===== config.mk =====
export PLATFORM = ihp-sg13g2
export DESIGN_NAME = uart_prog_loader
export DESIGN_NICKNAME = d
export VERILOG_FILES = /design/src/rtl/uart_prog_loader.sv
export SDC_FILE = /design/constraint.sdc
export NUM_CORES = 1
export LEC_CHECK = 0
export BUFFER_PORTS_ARGS = -buffer_cell sg13g2_buf_2
export CAP_MARGIN = 20
export CORE_UTILIZATION = 45
export CTS_CLUSTER_SIZE = 8
export DETAILED_ROUTE_END_ITERATION = 12
export GPL_ROUTABILITY_DRIVEN = 0
export SYNTH_ARGS = -nofsm -noshare
export SYNTH_HDL_FRONTEND = slang
export SYNTH_SLANG_ARGS = --single-unit

===== constraint.sdc =====
create_clock -name clk -period 6.5 [get_ports clk]
set_input_delay 0.325 -clock clk [delete_from_list [all_inputs] [get_ports clk]]
set_output_delay 0.325 -clock clk [all_outputs]
set_load 0.01 [all_outputs]

===== src/rtl/uart_prog_loader.sv =====
// UART 8N1 boot loader: 16-bit little-endian length, then little-endian 32-bit words to instruction memory.
// mem_we fires 2 clk after the 4th stop sample; no backpressure, the memory port must accept every strobe.
module uart_prog_loader #(
  parameter int CLKS_PER_BIT = 868,
  parameter int ADDR_W       = 14
) (
  input  logic              clk,
  input  logic              reset,
  input  logic              uart_rx,
  output logic              mem_we,
  output logic [ADDR_W-1:0] mem_addr,
  output logic [31:0]       mem_wdata,
  output logic              UartOver,
  output logic              load_err,
  output logic              busy
);

  localparam int CW = $clog2(CLKS_PER_BIT);
  localparam logic [CW-1:0] HALF_M1 = CW'(CLKS_PER_BIT / 2 - 1);
  localparam logic [CW-1:0] BIT_M1  = CW'(CLKS_PER_BIT - 1);
  localparam logic [16:0]   MAX_LEN = 17'(1 << ADDR_W);

  localparam logic [1:0] RX_IDLE  = 2'd0;
  localparam logic [1:0] RX_START = 2'd1;
  localparam logic [1:0] RX_DATA  = 2'd2;
  localparam logic [1:0] RX_STOP  = 2'd3;

  localparam logic [2:0] LD_LEN0 = 3'd0;
  localparam logic [2:0] LD_LEN1 = 3'd1;
  localparam logic [2:0] LD_DATA = 3'd2;
  localparam logic [2:0] LD_DONE = 3'd3;
  localparam logic [2:0] LD_ERR  = 3'd4;

  logic          rx_s1, rx_s2;
  logic [1:0]    rx_state;
  logic [CW-1:0] cnt;
  logic [2:0]    bit_idx;
  logic [7:0]    shreg;
  logic          byte_valid, frame_err, start_ok;

  logic [2:0]    ld_state;
  logic [15:0]   len;
  logic [ADDR_W:0] idx;
  logic [1:0]    kb;
  logic [23:0]   word;

  always_ff @(posedge clk or posedge reset) begin
    if (reset) begin
      rx_s1      <= 1'b1;
      rx_s2      <= 1'b1;
      rx_state   <= RX_IDLE;
      cnt        <= '0;
      bit_idx    <= '0;
      shreg      <= '0;
      byte_valid <= 1'b0;
      frame_err  <= 1'b0;
      start_ok   <= 1'b0;
    end else begin
      rx_s1      <= uart_rx;
      rx_s2      <= rx_s1;
      byte_valid <= 1'b0;
      frame_err  <= 1'b0;
      start_ok   <= 1'b0;
      case (rx_state)
        RX_IDLE: begin
          if (!rx_s2) begin
            rx_state <= RX_START;
            cnt      <= '0;
          end
        end
        RX_START: begin
          // Half-bit re-sample rejects glitches shorter than half a bit.
          if (cnt == HALF_M1) begin
            cnt     <= '0;
            bit_idx <= '0;
            if (rx_s2) begin
              rx_state <= RX_IDLE;
            end else begin
              rx_state <= RX_DATA;
              start_ok <= 1'b1;
            end
          end else begin
            cnt <= cnt + 1'b1;
          end
        end
        RX_DATA: begin
          if (cnt == BIT_M1) begin
            cnt     <= '0;
            shreg   <= {rx_s2, shreg[7:1]};
            bit_idx <= bit_idx + 1'b1;
            if (bit_idx == 3'd7) rx_state <= RX_STOP;
          end else begin
            cnt <= cnt + 1'b1;
          end
        end
        default: begin
          if (cnt == BIT_M1) begin
            cnt      <= '0;
            rx_state <= RX_IDLE;
            if (rx_s2) byte_valid <= 1'b1;
            else       frame_err  <= 1'b1;
          end else begin
            cnt <= cnt + 1'b1;
          end
        end
      endcase
    end
  end

  always_ff @(posedge clk or posedge reset) begin
    if (reset) begin
      ld_state  <= LD_LEN0;
      len       <= '0;
      idx       <= '0;
      kb        <= '0;
      word      <= '0;
      mem_we    <= 1'b0;
      mem_addr  <= '0;
      mem_wdata <= '0;
      busy      <= 1'b0;
    end else begin
      mem_we <= 1'b0;
      if (start_ok && ld_state == LD_LEN0) busy <= 1'b1;
      // Completion is decided in the strobe cycle, so UartOver follows the last write by one clk.
      if (mem_we) begin
        idx <= idx + 1'b1;
        if (17'(idx) + 17'd1 == {1'b0, len}) begin
          ld_state <= LD_DONE;
          busy     <= 1'b0;
        end
      end
      if (frame_err && (ld_state == LD_LEN0 || ld_state == LD_LEN1 || ld_state == LD_DATA)) begin
        ld_state <= LD_ERR;
        busy     <= 1'b0;
      end else if (byte_valid) begin
        case (ld_state)
          LD_LEN0: begin
            len[7:0] <= shreg;
            ld_state <= LD_LEN1;
          end
          LD_LEN1: begin
            len[15:8] <= shreg;
            if ({shreg, len[7:0]} == 16'd0) begin
              ld_state <= LD_DONE;
              busy     <= 1'b0;
            end else if ({1'b0, shreg, len[7:0]} > MAX_LEN) begin
              ld_state <= LD_ERR;
              busy     <= 1'b0;
            end else begin
              ld_state <= LD_DATA;
            end
          end
          LD_DATA: begin
            kb <= kb + 1'b1;
            case (kb)
              2'd0: word[7:0]   <= shreg;
              2'd1: word[15:8]  <= shreg;
              2'd2: word[23:16] <= shreg;
              default: begin
                mem_we    <= 1'b1;
                mem_addr  <= idx[ADDR_W-1:0];
                mem_wdata <= {shreg, word};
              end
            endcase
          end
          default: ;
        endcase
      end
    end
  end

  assign UartOver = (ld_state == LD_DONE);
  assign load_err = (ld_state == LD_ERR);

endmodule

==> metrics.md, run 1 <==
| Metric | Value |
|---|---|
| Slew headroom | `a little over two thirds` |
| GRT overflow | `0` |
| Placed insts | `~580` |
| Reg-to-reg slack, setup | `between 4000 and 5000 ps` |
| Crit path capture type | `register` |
| Final ANT Viol Nets | `0` |
| Buffers on Ports | `52` |
| Die Wd | `roughly 200 um` |
| Setup bufs post-CTS | `0` |
| Clk Latency, worst-skew pair | `370 ps` |
| First-pass GRT wire length | `29500 um` |
| WS Path Type | `reg2reg` |
| Pre-CTS WS | `roughly 4600 ps` |
| Post-Syn Instances | `between 500 and 600` |
| Num ports | `53` |
| Clock root buffer | `buf_8` |
| Setup Skew | `about 12 ps` |
| DR vias/cell | `roughly 6.5` |
| Crit path max fanout | `8` |
| Crit path to | `mem_addr[5]$_DFFE_PP0P_` |
| Final core occ | `between 50 and 60%` |
| Register-to-Register Path Depth | `7` |
| Final Setup Violations | `0` |
| Area of the multi-input gates | `4120 um2` |
| Critical Path RT | `~6800 ps` |
| Seq/Total Area, Yosys | `between 50% and 60%` |
| Worst-path clk slew | `around 20 ps` |
| Syn Nets | `526` |
| Internal | `1.90 mW` |
| Status | `finished with violations` |
| Via count | `4139` |
| Post-Place Cell Area | `around 12000 um2` |
| Post-synth cell types | `38` |
| Power share of the sequential group | `a little over half` |
| Final instance area | `13200 um2` |
| Pre-Repair DR Iteration Count | `4` |
| Netlist Area Pre-Place | `between 10000 and 15000 um2` |
| Largest net degree at the start of global routing | `17` |
| Combinational Power Share | `approximately 2.1%` |
| Switch Pwr | `roughly 0.34 mW` |
| Count of filler cells inserted in the layout | `around 1300` |
| Maximum vdd drop | `between 3 and 4 mV` |
| Most frequent CP cell | `buf_1` |
| Commonest non-fill, non-tap cell in the layout | `dfrbpq_1` |
| DR DRC count | `0` |
| Post-cts hold buffer count | `0` |
| CP max stage cell | `nand3_1` |
| FF/Latch Area | `6660 um2` |
| Yosys warns | `1` |
| Post-Layout Cell Count | `around 640` |
| Net Sw Frac | `between 10% and 20%` |
| GRT Total Usage | `about 6.9%` |
| Failing checks | `fanout limit` |
| Final hold viol count | `0` |
| Final Slew Violations | `0` |
| CP max stage delay | `between 300 and 400 ps` |
| RSZ-0062 raised after global routing | `false` |
| Top cells by area, synth | `dfrbpq_1, mux2_1, xnor2_1` |
| Core area | `24600 um2` |
| Initial antenna violation count | `0` |
| Yosys reg bits | `approximately 140` |
| Avg Cell Area, Syn | `about 22 um2` |
| 1st-iter DRT viols | `between 200 and 300` |
| ANT cells | `0` |
| H-tree depth | `5` |
| Starting Density | `between 40 and 50%` |
| DRT Wirelength | `18300 um` |
| CP Launch Point | `ld_state[1]$_DFF_PP0_` |
| Die area | `about 38000 um2` |
| CTS max path bufs | `3` |
| Row cnt | `41` |
| Worst Path Arrival | `approximately 2100 ps` |
| CTS tree | `done` |
| CTS sink count | `~140` |
| Yosys top cell area share | `about 58%` |
| Tmin final | `~1900 ps` |
| Worst slew pin tran | `roughly 750 ps` |
| Synth area leader | `dfrbpq_1` |
| Crit-path cells | `nand2b_1 > nor4_2 > nand3_1 > buf_1 > buf_1 > buf_1 > mux2_2` |
| Worst flop-to-flop path startpoint | `ld_state[1]$_DFF_PP0_` |
| Fmax | `about 540 MHz` |
| Final worst slack | `around 4600 ps` |
| Period utilization | `28.7%` |
| Die height | `194 um` |
| Worst Hold Class | `in2reg` |
| Setup TNS | `0 ps` |
| Reg2reg end | `mem_addr[5]$_DFFE_PP0P_` |
| Nets | `approximately 630` |
| Wire per inst | `around 29 um` |
| Pleak | `about 810 nW` |
| HPWL Detailed | `12900 um` |
| Share of cells above drive strength 1 | `about 17%` |
| Overall power | `2.25 mW` |
| Vias in the first global route | `about 4400` |
| Commonest non-fill, non-tap cells in the layout | `dfrbpq_1, mux2_1, buf_2` |
| CTS resizes | `0` |
| Power density over the cells | `approximately 170 nW/um2` |
| Clk pwr share | `a little under half` |
| Hold slack | `between 70 and 80 ps` |
| Well Taps | `0` |
| Worst setup SP type | `register` |
| Syn-to-layout area delta | `16.0%` |
| Max-fanout violation count | `1` |
| Max-cap violations | `0` |
| CTS Buf Count | `slightly below 50` |
[worst max-delay path: cells and delay by family (launching register included)]
| family | cells | cell delay, ps |
|---|---|---|
| DFF | 1 | 240 |
| and+or+nand+nor | 3 | 690 |
| buffers and inverters | 3 | 630 |
| muxes | 1 | 180 |
[state kept, by name, summed over array words and instances (netlist names), 2 cells and up]
name       cells
len           16
ld_state       3
mem_addr      14
word          24
cnt           10
kb             2
shreg          8
mem_wdata     32
idx           15
bit_idx        3
rx_state       2
[power groups by stage]
stage / Clock (mW) / Sequential (mW) / Combinational, mW
floorplan: 0 / 1.17 / 0.0426
global placement: 0 / 1.18 / 0.0462
detailed placement: 0 / 1.18 / 0.0475
CTS: 1.04 / 1.17 / 0.0481
global route: 1.09 / 1.17 / 0.0538
finish: 1.03 / 1.17 / 0.0473
[layer usage]
layer | GRT usage (%) | wire [um] | up-vias
Metal1 | - | - | 2141
Metal2 | 17.6 | 10200 | 1933
Metal3 | 10.7 | 7800 | 65
Metal4 | 0 | 300 | 0
Metal5 | 0 | 0 | -
[how the worst min path moves through the flow]
| stage | startpoint | end | slack (ps) | cells past startpoint |
|---|---|---|---|---|
| 2_1_floorplan | rx_s1$_DFF_PP1_ | rx_s2$_DFF_PP1_ | 180 | 0 |
| 3_3_place_gp | rx_s1$_DFF_PP1_ | rx_s2$_DFF_PP1_ | 190 | 0 |
| 3_5_place_dp | rx_s1$_DFF_PP1_ | rx_s2$_DFF_PP1_ | 190 | 0 |
| 4_1_cts | uart_rx | rx_s1$_DFF_PP1_ | 50 | 2 |
| 5_1_grt | uart_rx | rx_s1$_DFF_PP1_ | 50 | 2 |
| 6_report | uart_rx | rx_s1$_DFF_PP1_ | 70 | 2 |
[cells by family after synthesis]
| logic type | count (synthesis) | share of synthesized area, % |
|---|---|---|
| buffers and inverters | 62 | 5.47 |
| AND/OR/NAND/NOR | 151 | 12.6 |
| XOR/XNOR | 42 | 5.34 |
| multiplexers | 91 | 14.5 |
| AO/OA/AOI/OAI | 41 | 3.66 |
| flip-flops | 136 | 58.4 |
[cells in the mapped netlist, drive strengths merged]
cell type,count
nor4,9
mux2,91
nor2b,5
nor2,28
a21o,3
nand3,18
o21ai,19
nand2,26
dfrbpq,136
or3,4
and2,10
buf,41
xnor2,29
nand3b,5
nor3,15
a22oi,4
a221oi,5
xor2,13
or2,3
nand4,11
a21oi,10
and4,5
or4,4
and3,2
inv,21
nand2b,6
[area by class of cell]
class                           count  area share [%]
Sequential cell                   136            50.3
Multi-Input combinational cell    325            31.1
Clock buffer                       49            11.4
Timing Repair Buffer               96            5.98
Inverter                           21           0.863
Clock inverter                      8           0.329
Power figures use the tool's default switching activity.
==> run 2: changes to the inputs <==
--- a/config.mk
+++ b/config.mk
@@ -11,6 +11,7 @@
 export CTS_CLUSTER_SIZE = 8
 export DETAILED_ROUTE_END_ITERATION = 12
 export GPL_ROUTABILITY_DRIVEN = 0
+export PLACE_DENSITY = 0.67
 export SYNTH_ARGS = -nofsm -noshare
 export SYNTH_HDL_FRONTEND = slang
 export SYNTH_SLANG_ARGS = --single-unit
==> constraint.sdc (replaced) <==
create_clock -name clk -period 1.6 [get_ports clk]
set_input_delay 0.08 -clock clk [delete_from_list [all_inputs] [get_ports clk]]
set_output_delay 0.08 -clock clk [all_outputs]
set_load 0.01 [all_outputs]
==> metrics.md, run 2 (synthesized netlist as in run 1, its figures left out) <==
| Metric | Value |
|---|---|
| H-tree depth | `5 (unchanged)` |
| CTS sink count | `136 (unchanged)` |
| Core area | `24600 um2 (unchanged)` |
| WS Path Type | `reg2reg (unchanged)` |
| CTS Buf Count | `49 (unchanged)` |
| Share of cells above drive strength 1 | `18.9% (was 17.5%)` |
| Worst-path clk slew | `20 ps (about the same)` |
| Maximum vdd drop | `22.6 mV (was 3.49 mV)` |
| Most flops, register | `mem_wdata (unchanged)` |
| CTS max path bufs | `3 (unchanged)` |
| Starting Density | `46.3% (unchanged)` |
| Final hold viol count | `0 (unchanged)` |
| Setup Skew | `9.21 ps (was 12.2 ps)` |
| DRT Wirelength | `18200 um (was 18300 um)` |
| Commonest non-fill, non-tap cells in the layout | `dfrbpq_1, mux2_1, buf_2 (unchanged)` |
| 1st-iter DRT viols | `294 (was 263)` |
| Row cnt | `41 (unchanged)` |
| Initial antenna violation count | `0 (unchanged)` |
| Well Taps | `0 (unchanged)` |
| GRT Total Usage | `6.78% (was 6.90%)` |
| Top flop regs | `mem_wdata (32), word (24), len (16) (unchanged)` |
| Pre-Repair DR Iteration Count | `4 (unchanged)` |
| Via count | `4218 (was 4139)` |
| Final core occ | `54.6% (was 53.8%)` |
| GRT overflow | `0 (unchanged)` |
| Crit path capture type | `register (unchanged)` |
| First-pass GRT wire length | `29500 um (about the same)` |
| Pleak | `798 nW (was 807 nW)` |
| Die height | `194 um (unchanged)` |
| DR DRC count | `0 (unchanged)` |
| Final ANT Viol Nets | `0 (unchanged)` |
| Clock root buffer | `buf_8 (unchanged)` |
| Final instance area | `13400 um2 (was 13200 um2)` |
| Worst Path Arrival | `1760 ps (was 2120 ps)` |
| Crit path max fanout | `8 (unchanged)` |
| Status | `finished with violations (unchanged)` |
| Largest net degree at the start of global routing | `17 (unchanged)` |
| DR vias/cell | `6.44 (was 6.52)` |
| Die area | `37700 um2 (unchanged)` |
| Setup TNS | `0 ps (unchanged)` |
| Max-cap violations | `0 (unchanged)` |
| Critical Path RT | `1840 ps (was 6750 ps)` |
| Post-Place Cell Area | `11800 um2 (was 11700 um2)` |
| Nets | `652 (was 632)` |
| Worst setup SP type | `register (unchanged)` |
| Buffers on Ports | `52 (unchanged)` |
| Final Slew Violations | `0 (unchanged)` |
| Overall power | `9.14 mW (was 2.25 mW)` |
| Commonest non-fill, non-tap cell in the layout | `dfrbpq_1 (unchanged)` |
| Power density over the cells | `680 nW/um2 (was 170 nW/um2)` |
| Worst Hold Class | `in2async (was in2reg)` |
| HPWL Detailed | `13000 um (was 12900 um)` |
| Vias in the first global route | `4498 (was 4422)` |
| Num ports | `53 (unchanged)` |
| Die Wd | `194 um (unchanged)` |
| Worst slew pin tran | `417 ps (was 755 ps)` |
| Area of the multi-input gates | `4130 um2 (was 4120 um2)` |
| Final Setup Violations | `0 (unchanged)` |
| Failing checks | `fanout limit (unchanged)` |
| Count of filler cells inserted in the layout | `1268 (was 1299)` |
| Max-fanout violation count | `1 (unchanged)` |
| Syn-to-layout area delta | `17.8% (was 16.0%)` |
| Clk Latency, worst-skew pair | `370 ps (about the same)` |
| CTS tree | `done (unchanged)` |
| Slew headroom | `83.4% (was 69.9%)` |
| Fmax | `658 MHz (was 537 MHz)` |
| Period utilization | `94.9% (was 28.7%)` |
| Wire per inst | `27.8 um (was 28.8 um)` |
| Largest register FFs | `32 (unchanged)` |
| ANT cells | `0 (unchanged)` |
| FF/Latch Area | `6660 um2 (unchanged)` |
| Tmin final | `1520 ps (was 1860 ps)` |
==> run 2: metrics by stage <==
stage	std cells	setup slack (ps)	hold slack (ps)
2_1_floorplan	523	125	131
3_3_place_gp	593	128	184
3_5_place_dp	593	67.4	187
4_1_cts	651	52.4	87.6
5_1_grt	655	-18.0	95.3
6_report	655	80.8	101
==> run 2: worst paths after layout <==
kind,from,endpoint,slack (ps),cells after the start
setup / recovery,idx[2]$_DFFE_PP0P_,ld_state[2]$_DFF_PP0_,80,7
hold / removal,reset,word[5]$_DFFE_PP0P_,100,3
setup reg to reg,idx[2]$_DFFE_PP0P_,ld_state[2]$_DFF_PP0_,80,7
hold reg to reg,rx_s1$_DFF_PP1_,rx_s2$_DFF_PP1_,190,0
max in group asynchronous,reset,mem_wdata[25]$_DFFE_PP0P_,1120,4
min in group clk,uart_rx,rx_s1$_DFF_PP1_,190,3
==> run 2: layout make-up <==
type	instances	share of cell area [%]
Inverter	21	0.864
Multi-Input combinational cell	325	30.8
Clock buffer	49	11.2
Clock inverter	8	0.324
Sequential cell	136	49.6
Timing Repair Buffer	116	7.30
==> run 2: per-layer routing <==
metal / vias up / global-route usage (%) / wire [um]
Metal1: 2172 / - / -
Metal2: 1962 / 17.0 / 9900
Metal3: 84 / 10.7 / 7970
Metal4: 0 / 0.0355 / 352
Metal5: - / 0 / 0
==> run 2: critical path, cell delays in order (launching register included) <==
cell      delay (ps)
dfrbpq_1         270
nand4_1          260
nor4_2           210
a21oi_1           80
nor4_2           200
nand4_1          150
buf_2            110
a21o_1           110
==> run 2: what timing repair did <==
item / in CTS / in global routing
hold buffers: 1 / 0
gates resized for setup: 0 / 1
hold endpoints to repair: 1 / 0
setup buffers: 0 / 4
endpoints found under the setup margin: 0 / 3
==> run 2: power by group <==
part	internal, mW	switching [mW]	total [mW]
logic	0.0747	0.125	0.200
registers	4.69	0.0546	4.75
clock network	2.97	1.22	4.19
